### config.mk
export PLATFORM = asap7
export DESIGN_NAME = mult_rr_scheduler
export DESIGN_NICKNAME = d
export VERILOG_FILES = /design/src/rtl/mult_rr_scheduler.sv
export SDC_FILE = /design/constraint.sdc
export NUM_CORES = 1
export LEC_CHECK = 0
export BUFFER_PORTS_ARGS = -buffer_cell BUFx2_ASAP7_75t_R
export CAP_MARGIN = 20
export CORE_MARGIN = 1
export CORE_UTILIZATION = 37
export CORNER = WC
export CTS_CLUSTER_DIAMETER = 10
export DETAILED_ROUTE_END_ITERATION = 10
export PLACE_DENSITY = 0.7
export SETUP_SLACK_MARGIN = 2.0
export SLEW_MARGIN = 25
export SYNTH_ARGS = -nofsm -noshare
export SYNTH_HDL_FRONTEND = slang
export SYNTH_SLANG_ARGS = --single-unit
### constraint.sdc
# times in ps, capacitances in fF
create_clock -name clk -period 420 [get_ports clk]
set_input_delay 84 -clock clk [delete_from_list [all_inputs] [get_ports clk]]
set_output_delay 84 -clock clk [all_outputs]
set_load 5 [all_outputs]
### src/rtl/mult_rr_scheduler.sv
// rtl/mult_rr_scheduler.sv - round-robin sharing of one pipelined multiplier among NUM_REQ requesters
// Each requester owns at most one op; tags ride alongside the multiplier and steer products home.
module mult_rr_scheduler #(
  parameter int NUM_REQ     = 4,
  parameter int DATA_LEN    = 32,
  parameter int MUL_LATENCY = 2
) (
  input  logic                         clk,
  input  logic                         reset_n,
  input  logic                         flush,
  input  logic [NUM_REQ-1:0]           req_valid,
  output logic [NUM_REQ-1:0]           req_ready,
  input  logic [NUM_REQ*DATA_LEN-1:0]  req_a,
  input  logic [NUM_REQ*DATA_LEN-1:0]  req_b,
  output logic [NUM_REQ-1:0]           rsp_valid,
  input  logic [NUM_REQ-1:0]           rsp_ready,
  output logic [NUM_REQ*DATA_LEN-1:0]  rsp_result,
  output logic [DATA_LEN-1:0]          mul_a,
  output logic [DATA_LEN-1:0]          mul_b,
  input  logic [DATA_LEN-1:0]          mul_result,
  output logic                         busy
);

  localparam int IDW = (NUM_REQ > 1) ? $clog2(NUM_REQ) : 1;

  typedef enum logic [1:0] {
    ST_IDLE   = 2'd0,
    ST_ISSUED = 2'd1,
    ST_DONE   = 2'd2
  } req_state_e;

  req_state_e                      state_q [NUM_REQ];
  req_state_e                      state_d [NUM_REQ];
  logic [IDW-1:0]                  last_grant_q, last_grant_d;
  logic [MUL_LATENCY:0]            tag_v_q, tag_v_d;
  logic [MUL_LATENCY:0][IDW-1:0]   tag_id_q, tag_id_d;
  logic [DATA_LEN-1:0]             mul_a_q, mul_a_d;
  logic [DATA_LEN-1:0]             mul_b_q, mul_b_d;
  logic [NUM_REQ-1:0]              rsp_valid_q, rsp_valid_d;
  logic [NUM_REQ*DATA_LEN-1:0]     rsp_result_q, rsp_result_d;
  logic                            busy_q, busy_d;

  logic [NUM_REQ-1:0]              eligible;
  logic                            grant_valid;
  logic [IDW-1:0]                  grant_id;
  logic [IDW:0]                    idx_w;
  logic                            tail_v;
  logic [IDW-1:0]                  tail_id;

  assign tail_v  = tag_v_q[MUL_LATENCY];
  assign tail_id = tag_id_q[MUL_LATENCY];

  // Gating with reset_n keeps req_ready low for the whole reset assertion.
  always_comb begin
    eligible = '0;
    for (int i = 0; i < NUM_REQ; i++) begin
      eligible[i] = req_valid[i] && (state_q[i] == ST_IDLE) && !flush && reset_n;
    end
  end

  always_comb begin
    grant_valid = 1'b0;
    grant_id    = '0;
    idx_w       = '0;
    for (int off = 1; off <= NUM_REQ; off++) begin
      idx_w = {1'b0, last_grant_q} + (IDW+1)'(off);
      if (idx_w >= (IDW+1)'(NUM_REQ)) begin
        idx_w = idx_w - (IDW+1)'(NUM_REQ);
      end
      if (!grant_valid && eligible[idx_w[IDW-1:0]]) begin
        grant_valid = 1'b1;
        grant_id    = idx_w[IDW-1:0];
      end
    end
  end

  always_comb begin
    req_ready = '0;
    if (grant_valid) begin
      req_ready[grant_id] = 1'b1;
    end
  end

  always_comb begin
    last_grant_d = grant_valid ? grant_id : last_grant_q;
    mul_a_d      = '0;
    mul_b_d      = '0;
    if (grant_valid) begin
      mul_a_d = req_a[grant_id*DATA_LEN +: DATA_LEN];
      mul_b_d = req_b[grant_id*DATA_LEN +: DATA_LEN];
    end

    tag_v_d[0]  = grant_valid;
    tag_id_d[0] = grant_id;
    for (int s = 1; s <= MUL_LATENCY; s++) begin
      tag_v_d[s]  = tag_v_q[s-1];
      tag_id_d[s] = tag_id_q[s-1];
    end

    rsp_valid_d  = rsp_valid_q;
    rsp_result_d = rsp_result_q;
    for (int i = 0; i < NUM_REQ; i++) begin
      state_d[i] = state_q[i];
      case (state_q[i])
        ST_IDLE:   if (grant_valid && grant_id == IDW'(i)) state_d[i] = ST_ISSUED;
        ST_ISSUED: if (tail_v && tail_id == IDW'(i)) state_d[i] = ST_DONE;
        ST_DONE:   if (rsp_valid_q[i] && rsp_ready[i]) state_d[i] = ST_IDLE;
        default:   state_d[i] = ST_IDLE;
      endcase
      if (rsp_valid_q[i] && rsp_ready[i]) begin
        rsp_valid_d[i] = 1'b0;
      end
    end

    // One-outstanding rule guarantees the tail never lands on a slot being consumed.
    if (tail_v && !flush) begin
      rsp_valid_d[tail_id] = 1'b1;
      rsp_result_d[tail_id*DATA_LEN +: DATA_LEN] = mul_result;
    end

    if (flush) begin
      for (int i = 0; i < NUM_REQ; i++) begin
        state_d[i] = ST_IDLE;
      end
      tag_v_d     = '0;
      rsp_valid_d = '0;
      mul_a_d     = '0;
      mul_b_d     = '0;
    end

    busy_d = 1'b0;
    for (int i = 0; i < NUM_REQ; i++) begin
      if (state_d[i] != ST_IDLE) busy_d = 1'b1;
    end
  end

  always_ff @(posedge clk or negedge reset_n) begin
    if (!reset_n) begin
      for (int i = 0; i < NUM_REQ; i++) begin
        state_q[i] <= ST_IDLE;
      end
      last_grant_q <= IDW'(NUM_REQ - 1);
      tag_v_q      <= '0;
      tag_id_q     <= '0;
      mul_a_q      <= '0;
      mul_b_q      <= '0;
      rsp_valid_q  <= '0;
      rsp_result_q <= '0;
      busy_q       <= 1'b0;
    end else begin
      for (int i = 0; i < NUM_REQ; i++) begin
        state_q[i] <= state_d[i];
      end
      last_grant_q <= last_grant_d;
      tag_v_q      <= tag_v_d;
      tag_id_q     <= tag_id_d;
      mul_a_q      <= mul_a_d;
      mul_b_q      <= mul_b_d;
      rsp_valid_q  <= rsp_valid_d;
      rsp_result_q <= rsp_result_d;
      busy_q       <= busy_d;
    end
  end

  assign mul_a      = mul_a_q;
  assign mul_b      = mul_b_q;
  assign rsp_valid  = rsp_valid_q;
  assign rsp_result = rsp_result_q;
  assign busy       = busy_q;

endmodule

==> results of run 1 <==
[logic make-up (layout without fill, tap and decap cells)]
logic type / Yosys count / after routing / share of synthesized area, %
buffers and inverters: 294 / 1340 / 10.53
other: 1 / 216 / 0.02947
AOI/OAI and AO/OA: 295 / 295 / 23.27
DFF: 216 / 216 / 55.17
and+or+nand+nor: 179 / 180 / 10.99
[power groups by stage]
stage | clock network, mW | logic, mW | registers, mW
floorplan | 0 | 0.474 | 0.630
global placement | 0 | 0.691 | 0.638
detailed placement | 0 | 0.694 | 0.640
CTS | 0.430 | 0.748 | 0.633
global route | 0.449 | 0.845 | 0.637
finish | 0.430 | 0.819 | 0.632
[critical path, cell delays in order, from the launching register on]
cell         delay (ps)
DFFASRHQNx1         102
NAND3x1              43
BUFx3                36
AO211x2              45
AND3x4               43
AO21x1               36
INVx2                17
BUFx6f               30
[worst max-delay path by stage]
stage	from	to	cells past startpoint	slack (ps)
6_report	state_q[6]	req_ready[0]	7	-165
3_3_place_gp	flush	mul_a[25]	8	-57
5_1_grt	state_q[6]	req_ready[0]	7	-181
4_1_cts	state_q[6]	req_ready[0]	7	-162
2_1_floorplan	state_q[0]	mul_a[0]	7	-29
3_5_place_dp	flush	mul_a[11]	7	-62
[flip-flops by register name (all words and copies together), names as in the netlist]
register      flops
tag_v_q           3
mul_b            32
rsp_result      128
mul_a            32
tail_id           2
rsp_valid         4
tag_id_d          4
busy              1
state_q           8
last_grant_q      2
[timing repair]
item	in CTS	in global routing
pin swaps	29	30
setup endpoints to repair	69	99
gates resized for setup	70	47
setup buffers	16	27
hold buffers	252	175
hold endpoints to repair	213	82
cloned	9	9
[per-layer routing]
layer | routed length, um | vias up | track usage [%]
M5 | 535 | 4 | 5.756
M7 | 0 | - | 0
M6 | 2 | 0 | 0
M2 | 1664 | 8263 | 26.30
M1 | - | 5627 | -
M3 | 2807 | 2165 | 25.83
M4 | 1199 | 443 | 6.864
[final cells by class]
type,instances,area [um^2]
well taps,146,4.257
tie cells,216,9.448
fillers,1623,143.8
repair buffers,1072,85.69
flip-flops and latches,216,81.88
clock buffers,46,7.334
multi-input cells,475,51.60
inverters,222,9.798
[Yosys cell counts (all sizes together)]
cell type / count
OR3: 11
AO31: 1
AO211: 2
AOI211: 1
OAI22: 1
AO21: 135
INV: 222
AOI21: 4
NAND2: 5
OAI21: 1
DFFASRHQN: 216
AO32: 66
AO22: 4
NOR2: 104
TIEHI: 1
AND3: 9
BUF: 72
AO222: 61
AND5: 3
OA21: 11
OA31: 1
AND4: 3
AO221: 1
AND2: 35
NAND3: 3
OA211: 5
OR4: 5
OA33: 1
OR2: 1
[stage by stage]
stage | power (mW) | setup TNS [ps]
global placement | 1.329 | -4317
CTS | 1.811 | -4782
floorplan | 1.104 | -1738
global route | 1.932 | -6056
detailed placement | 1.334 | -5025
finish | 1.880 | -5708
==> flow_summary.yaml, run 1 <==
status:
  status: "complete, but fails checks"
  failed_checks: "negative setup slack"
place:
  place_area_um2: 201.1
  place.gp.congestion: 0.6183
  hpwlAfterDp_um: 3821
  io_buffers: 499
  post-place-ws_ps: -62.24
  place_inst: 1857
die:
  start_util_pct: 37.69
  die_height_um: 22.03
  num_rows: 73
  core_um2: 393.8
  ioPinCount: 500
  die_w_um: 22.03
  die-area_um2: 485.2
layout:
  finish.utilization_pct: 63.48
  layout_common_cells: "986 x BUFx2, 217 x INVx1, 216 x DFFASRHQNx1, 216 x TIEHIx1, 134 x AO21x1"
  final_area_um2: 250.0
  drive_above_1_share_pct: 55.72
  layout_commonest_cell: "BUFx2"
  area_growth_pct: 68.45
  antenna_cells: 0
  final_cells: 2393
  final_net_count: 2529
routing:
  drt-initial-drc-count: 544
  wirelength_um: 6209
  vias: 16500
  drc: 0
  ant_nets: 0
  via_per_inst: 6.896
  wl_per_cell_um: 2.595
  firstDrtPassIters: 4
clock_tree:
  htree_levels: 1
  clockRootBuffer: "BUFx4"
  tritoncts: "done"
  path_clk_slew_ps: 25
  cts_num_sinks: 216
  clk_path_buf_depth: 3
  cts_buffers: 27
  clkLatencyLatePin_ps: 147
logic_synthesis:
  syn_inst: 985
  yosys.area.top_type: "DFFASRHQNx1"
  yosysSeqAreaShare_pct: 55.17
  yosysWarnings: 1
  syn_avg_cell_area_um2: 0.1507
  synth_seq_cells: 216
  syn-cell-area_um2: 148.4
  synth_top_area_share_pct: 55.17
  netlist_top_cells_area: "DFFASRHQNx1 55%, AO21x1 8.0%, AO222x2 7.2%"
  synth_cell_type_count: 37
sta:
  setup_ws_ps: -165.2
  timing.hold.ws_ps: 11.66
  tightest_slew_ps: 206.7
  period_minus_slack_ps: 585.2
  hold_violations: 0
  max_freq_mhz: 1709
  clock-skew-final_ps: 11.53
  rsz0062_at_grt: "true"
  post-route-period-util_pct: 139.3
  drv_slew: 0
  finalSetupViolCount: 73
  slew_headroom_pct: 35.41
setup_path:
  cp.required_ps: 336
  r2r_end: "mul_a[9]"
  cp_max_fo: 3
  arrival_ps: 501
  critPathKind: "reg2out"
  critPathLaunchType: "flop"
  reg2reg_depth: 9
  reg2reg_setup_slack_ps: -102
  cp-end-kind: "primary output"
  r2r_start: "state_q[1]"
min_path:
  min-delay-start: "req_a[68]"
  hold_class: "in2reg"
  holdPathEnd: "mul_a[4]"
  hold_depth: 3
grt:
  grt_pass1_wl_um: 8039
  grt_max_degree: 86
  grt_usage_pct: 13.11
  grt_pass1_vias: 14230
  grt_overflow: 0
flow_run:
  max-cap-violations: 0
power:
  p_switching_mw: 0.6947
  clockPowerShare_pct: 22.9
  p_int_mw: 1.183
  ir_drop_mv: 3.302
  p_per_area_nw_per_um2: 7521
  leakage_nw: 2742
  pwr-share-comb_pct: 43.5
  switching_share_pct: 36.94
  power.share.sequential_pct: 33.6
(Power assumes the default switching activity.)
==> run 2: changes to the inputs <==
- CORE_UTILIZATION: 37 -> 40
- PLACE_DENSITY: 0.7 -> 0.75
==> flow_summary.yaml, run 2 (synthesized netlist as in run 1, its figures left out) <==
status:
  status: "complete, but fails checks"
  failed_checks: "negative setup slack"
grt:
  grt_usage_pct: 14.44
  grt_max_degree: 80
  grt_pass1_vias: 14580
  grt_overflow: 0
  grt_pass1_wl_um: 8267
sta:
  clock-skew-final_ps: 14.89
  finalSetupViolCount: 71
  rsz0062_at_grt: "true"
  tns_ps: -8020
  setup_ws_ps: -177.3
  post-route-period-util_pct: 142.2
  slew_headroom_pct: 41.09
  drv_slew: 0
  max_freq_mhz: 1674
  tightest_slew_ps: 188.5
  hold_violations: 0
  period_minus_slack_ps: 597.3
routing:
  firstDrtPassIters: 6
  ant_nets: 0
  via_per_inst: 6.980
  drt-m2-wl_um: 1584
  wl_per_cell_um: 2.614
  drc: 0
  wl_m4_um: 1198
  vias: 16380
  drt-initial-drc-count: 505
  wirelength_um: 6132
  wl_m3_um: 2826
clock_tree:
  cts_num_sinks: 216
  path_clk_slew_ps: 24
  clkLatencyLatePin_ps: 148
  cts_buffers: 28
  clockRootBuffer: "BUFx4"
  tritoncts: "done"
  clk_path_buf_depth: 3
  htree_levels: 1
layout:
  fillerInstances: 1471
  antenna_cells: 0
  largest_reg_flops: 128
  multi_input_area_um2: 51.26
  final_net_count: 2483
  layout_commonest_cell: "BUFx2"
  drive_above_1_share_pct: 54.95
  area_growth_pct: 65.53
  layout_common_cells: "951 x BUFx2, 217 x INVx1, 216 x DFFASRHQNx1, 216 x TIEHIx1, 134 x AO21x1"
  regArea_um2: 81.88
setup_path:
  slowest_stage: "DFFASRHQNx1"
  critPathKind: "reg2out"
  arrival_ps: 513
  cp.required_ps: 336
  worstPathCellList: "NAND2x1 -> OR4x1 -> BUFx3 -> AND3x4 -> AO21x1 -> INVx2 -> BUFx6f"
  crit_buf_inv: 3
  cp_max_fo: 3
  critPathLaunchType: "flop"
  cp-end-kind: "primary output"
  crit_family: "simple AND/OR/NAND/NOR gates"
  slowest_delay_ps: 105
die:
  die_w_um: 21.26
  start_util_pct: 40.27
  num_rows: 71
  die_height_um: 21.26
  ioPinCount: 500
  die-area_um2: 452.0
  core_um2: 368.5
place:
  post-place-ws_ps: -81.91
  place.gp.congestion: 0.6214
  hpwlAfterDp_um: 3762
  io_buffers: 499
min_path:
  hold_class: "in2async"
power:
  leakage_nw: 2667
  ir_drop_mv: 2.507
  p_per_area_nw_per_um2: 7627
  power.total_mw: 1.874
flow_run:
  max-cap-violations: 0
-- run 2: cell count changes in the layout (fill, tap and decap cells not counted), moves of 3 or more --
cell and delta:
BUFx12f -3, BUFx2 -35, BUFx3 -3, BUFx10 -3
-- run 2: stage by stage --
step | instance area, um^2 | instances | util (%) | hold slack, ps
global placement | 200.0 | 1847 | 54.26 | 67.69
detailed placement | 200.0 | 1847 | 54.26 | 68.07
global route | 245.7 | 2346 | 66.66 | -2.575
floorplan | 158.0 | 1200 | - | 41.16
CTS | 233.9 | 2201 | 63.48 | 0.03209
finish | 245.7 | 2346 | 66.66 | 3.013
-- run 2: what timing repair did --
| action | 4_1_cts | 5_1_grt |
|---|---|---|
| hold endpoints to repair | 193 | 78 |
| pin swaps | 23 | 64 |
| gates cloned | 11 | 5 |
| setup buffers | 20 | 26 |
| hold buffers | 273 | 114 |
| resized for setup | 92 | 31 |
| setup endpoints to repair | 70 | 116 |
-- run 2: cell type report --
cell class,instances,area share [%]
tie cells,216,3.846
inverters,222,4.000
clock inverters,3,0.2077
well taps,142,1.686
clock buffers,47,2.938
multi-input cells,474,20.87
repair buffers,1026,33.12
flip-flops and latches,216,33.33
-- run 2: layer usage --
metal / up-vias / part of all wire, % / GRT usage (%)
M1: 5537 / - / -
M3: 2254 / 46 / 28.71
M5: 12 / 8.3 / 6.405
M6: 0 / 0.18 / 0
M4: 480 / 20 / 8.058
M7: - / 0 / 0
M2: 8092 / 26 / 28.20
-- run 2: where the power goes --
part           total, mW  internal, mW  leakage, nW  switching, mW
Clock              0.432         0.255          137          0.177
Combinational      0.809         0.356         2030          0.451
Sequential         0.633         0.562          503         0.0704
Total               1.87          1.17         2670          0.698
-- run 2: final timing paths --
kind	from	end	slack, ps	cells after the start
setup / recovery	state_q[3]	req_ready[0]	-177	7
min in group clk	flush	state_q[6]	8	3
hold / removal	reset_n	rsp_result[61]	3	2
setup reg to reg	state_q[1]	mul_a[10]	-142	10
max in group asynchronous	reset_n	last_grant_q[0]	180	3
hold reg to reg	tag_id_d[3]	tag_id_d[5]	67	1
==> run 3: changes to the inputs <==
--- a/constraint.sdc
+++ b/constraint.sdc
@@ -4,2 +4,2 @@
 set_output_delay 84 -clock clk [all_outputs]
-set_load 5 [all_outputs]
+set_load 0.5 [all_outputs]
==> flow_summary.yaml, run 3 (synthesized netlist as in run 1, its figures left out) <==
setup_path:
  slowest_stage: "DFFASRHQNx1"
  cp_max_fo: 3
  cp.required_ps: 336
  critPathLaunchType: "flop"
  reg2reg_setup_slack_ps: -104
  cp-end-kind: "primary output"
  critPathKind: "reg2out"
  worstPathCellList: "NAND2x1 -> OR4x1 -> BUFx3 -> AND3x4 -> AO21x1 -> INVx1 -> BUFx3"
  arrival_ps: 493
  crit_top_cell: "BUFx3"
  slowest_delay_ps: 100
min_path:
  hold_class: "in2reg"
die:
  die_height_um: 21.26
  die_w_um: 21.26
  ioPinCount: 500
  start_util_pct: 40.27
  die-area_um2: 452.0
  num_rows: 71
  core_um2: 368.5
layout:
  largest_reg_flops: 128
  fillerInstances: 1501
  final_cells: 2299
  antenna_cells: 0
  layout_common_cells: "897 x BUFx2, 219 x INVx1, 216 x DFFASRHQNx1, 216 x TIEHIx1, 134 x AO21x1"
  area_growth_pct: 63.47
  finish.utilization_pct: 65.83
  drive_above_1_share_pct: 53.82
  final_net_count: 2438
  layout_commonest_cell: "BUFx2"
power:
  ir_drop_mv: 2.140
  leakage_nw: 2650
  p_per_area_nw_per_um2: 6680
flow_run:
  max-cap-violations: 0
routing:
  firstDrtPassIters: 4
  drt-initial-drc-count: 469
  drc: 0
  drt-m2-wl_um: 1521
  wl_per_cell_um: 2.616
  via_per_inst: 6.967
  vias: 16020
  wirelength_um: 6015
  ant_nets: 0
  wl_m3_um: 2734
  wl_m4_um: 1192
sta:
  clock-skew-final_ps: 12.76
  setup_ws_ps: -156.9
  max_freq_mhz: 1733
  rsz0062_at_grt: "true"
  tightest_slew_ps: 210.9
  hold_violations: 0
  period_minus_slack_ps: 576.9
  slew_headroom_pct: 34.10
  drv_slew: 0
  finalSetupViolCount: 71
  post-route-period-util_pct: 137.4
clock_tree:
  clockRootBuffer: "BUFx4"
  path_clk_slew_ps: 27
  clk_path_buf_depth: 3
  htree_levels: 1
  clkLatencyLatePin_ps: 147
  tritoncts: "done"
  cts_buffers: 27
  cts_num_sinks: 216
place:
  io_buffers: 499
  place.gp.congestion: 0.6397
  hpwlAfterDp_um: 3860
  place_inst: 1852
  post-place-ws_ps: -71.28
status:
  failed_checks: "negative setup slack"
  status: "complete, but fails checks"
grt:
  grt_max_degree: 67
  grt_overflow: 0
  grt_usage_pct: 13.92
  grt_pass1_wl_um: 7982
  grt_pass1_vias: 14050
[run 3: worst paths after layout]
check | start | end | depth (start not counted)
worst max-delay path | state_q[3] | req_ready[0] | 7
worst min-delay path | req_b[96] | mul_b[0] | 3
worst max register to register | state_q[0] | mul_a[11] | 9
worst min register to register | tag_id_d[2] | tag_id_d[4] | 1
max in group asynchronous | reset_n | mul_a[12] | 6
min in group asynchronous | reset_n | state_q[0] | 4
[run 3: worst max-delay path, delay by kind of cell (launching register included)]
family	cells	cell delay, ps
buffers and inverters	3	77
flip-flops	1	100
AO/OA/AOI/OAI	1	43
AND/OR/NAND/NOR	3	127
[run 3: cell type report]
type	count	area [um^2]	share of cell area (%)
Timing Repair Buffer	982	78.97	32.55
Clock inverter	2	0.1604	0.06611
Sequential cell	216	81.88	33.75
Tie cell	216	9.448	3.894
Clock buffer	45	6.663	2.746
Inverter	222	9.769	4.026
Multi-Input combinational cell	474	51.58	21.26
Tap cell	142	4.141	1.707
[run 3: timing repair]
item / CTS / global route
pin swaps: 42 / 15
endpoints found under the setup margin: 70 / 85
endpoints found under the hold margin: 178 / 137
resized for setup: 70 / 32
hold buffers: 195 / 155
cloned: 11 / 4
setup buffers: 26 / 5
[run 3: per-layer routing]
layer	track usage, %	vias up	share of wire, %
M1	-	5445	-
M2	26.87	7926	25
M3	27.67	2117	45
M4	8.246	524	20
M5	6.058	6	9.4
M6	0	0	0
M7	0	-	0
[run 3: report_power, final]
group	internal (mW)	leakage [nW]	total, mW	switching, mW
clock	0.232	123	0.403	0.171
combinational	0.339	2020	0.584	0.242
sequential	0.562	503	0.634	0.0717
total	1.13	2650	1.62	0.485
[run 3: stage by stage]
step	setup TNS [ps]	total power, mW	hold slack, ps	cell area (um^2)
after detailed placement	-4500	1.129	68.27	200.9
final	-6274	1.621	9.383	242.6
after floorplan	-1721	0.9001	41.16	158.0
after global routing	-6637	1.669	-2.867	242.6
after CTS	-5799	1.574	0.1645	228.1
after global placement	-4049	1.122	68.20	200.9
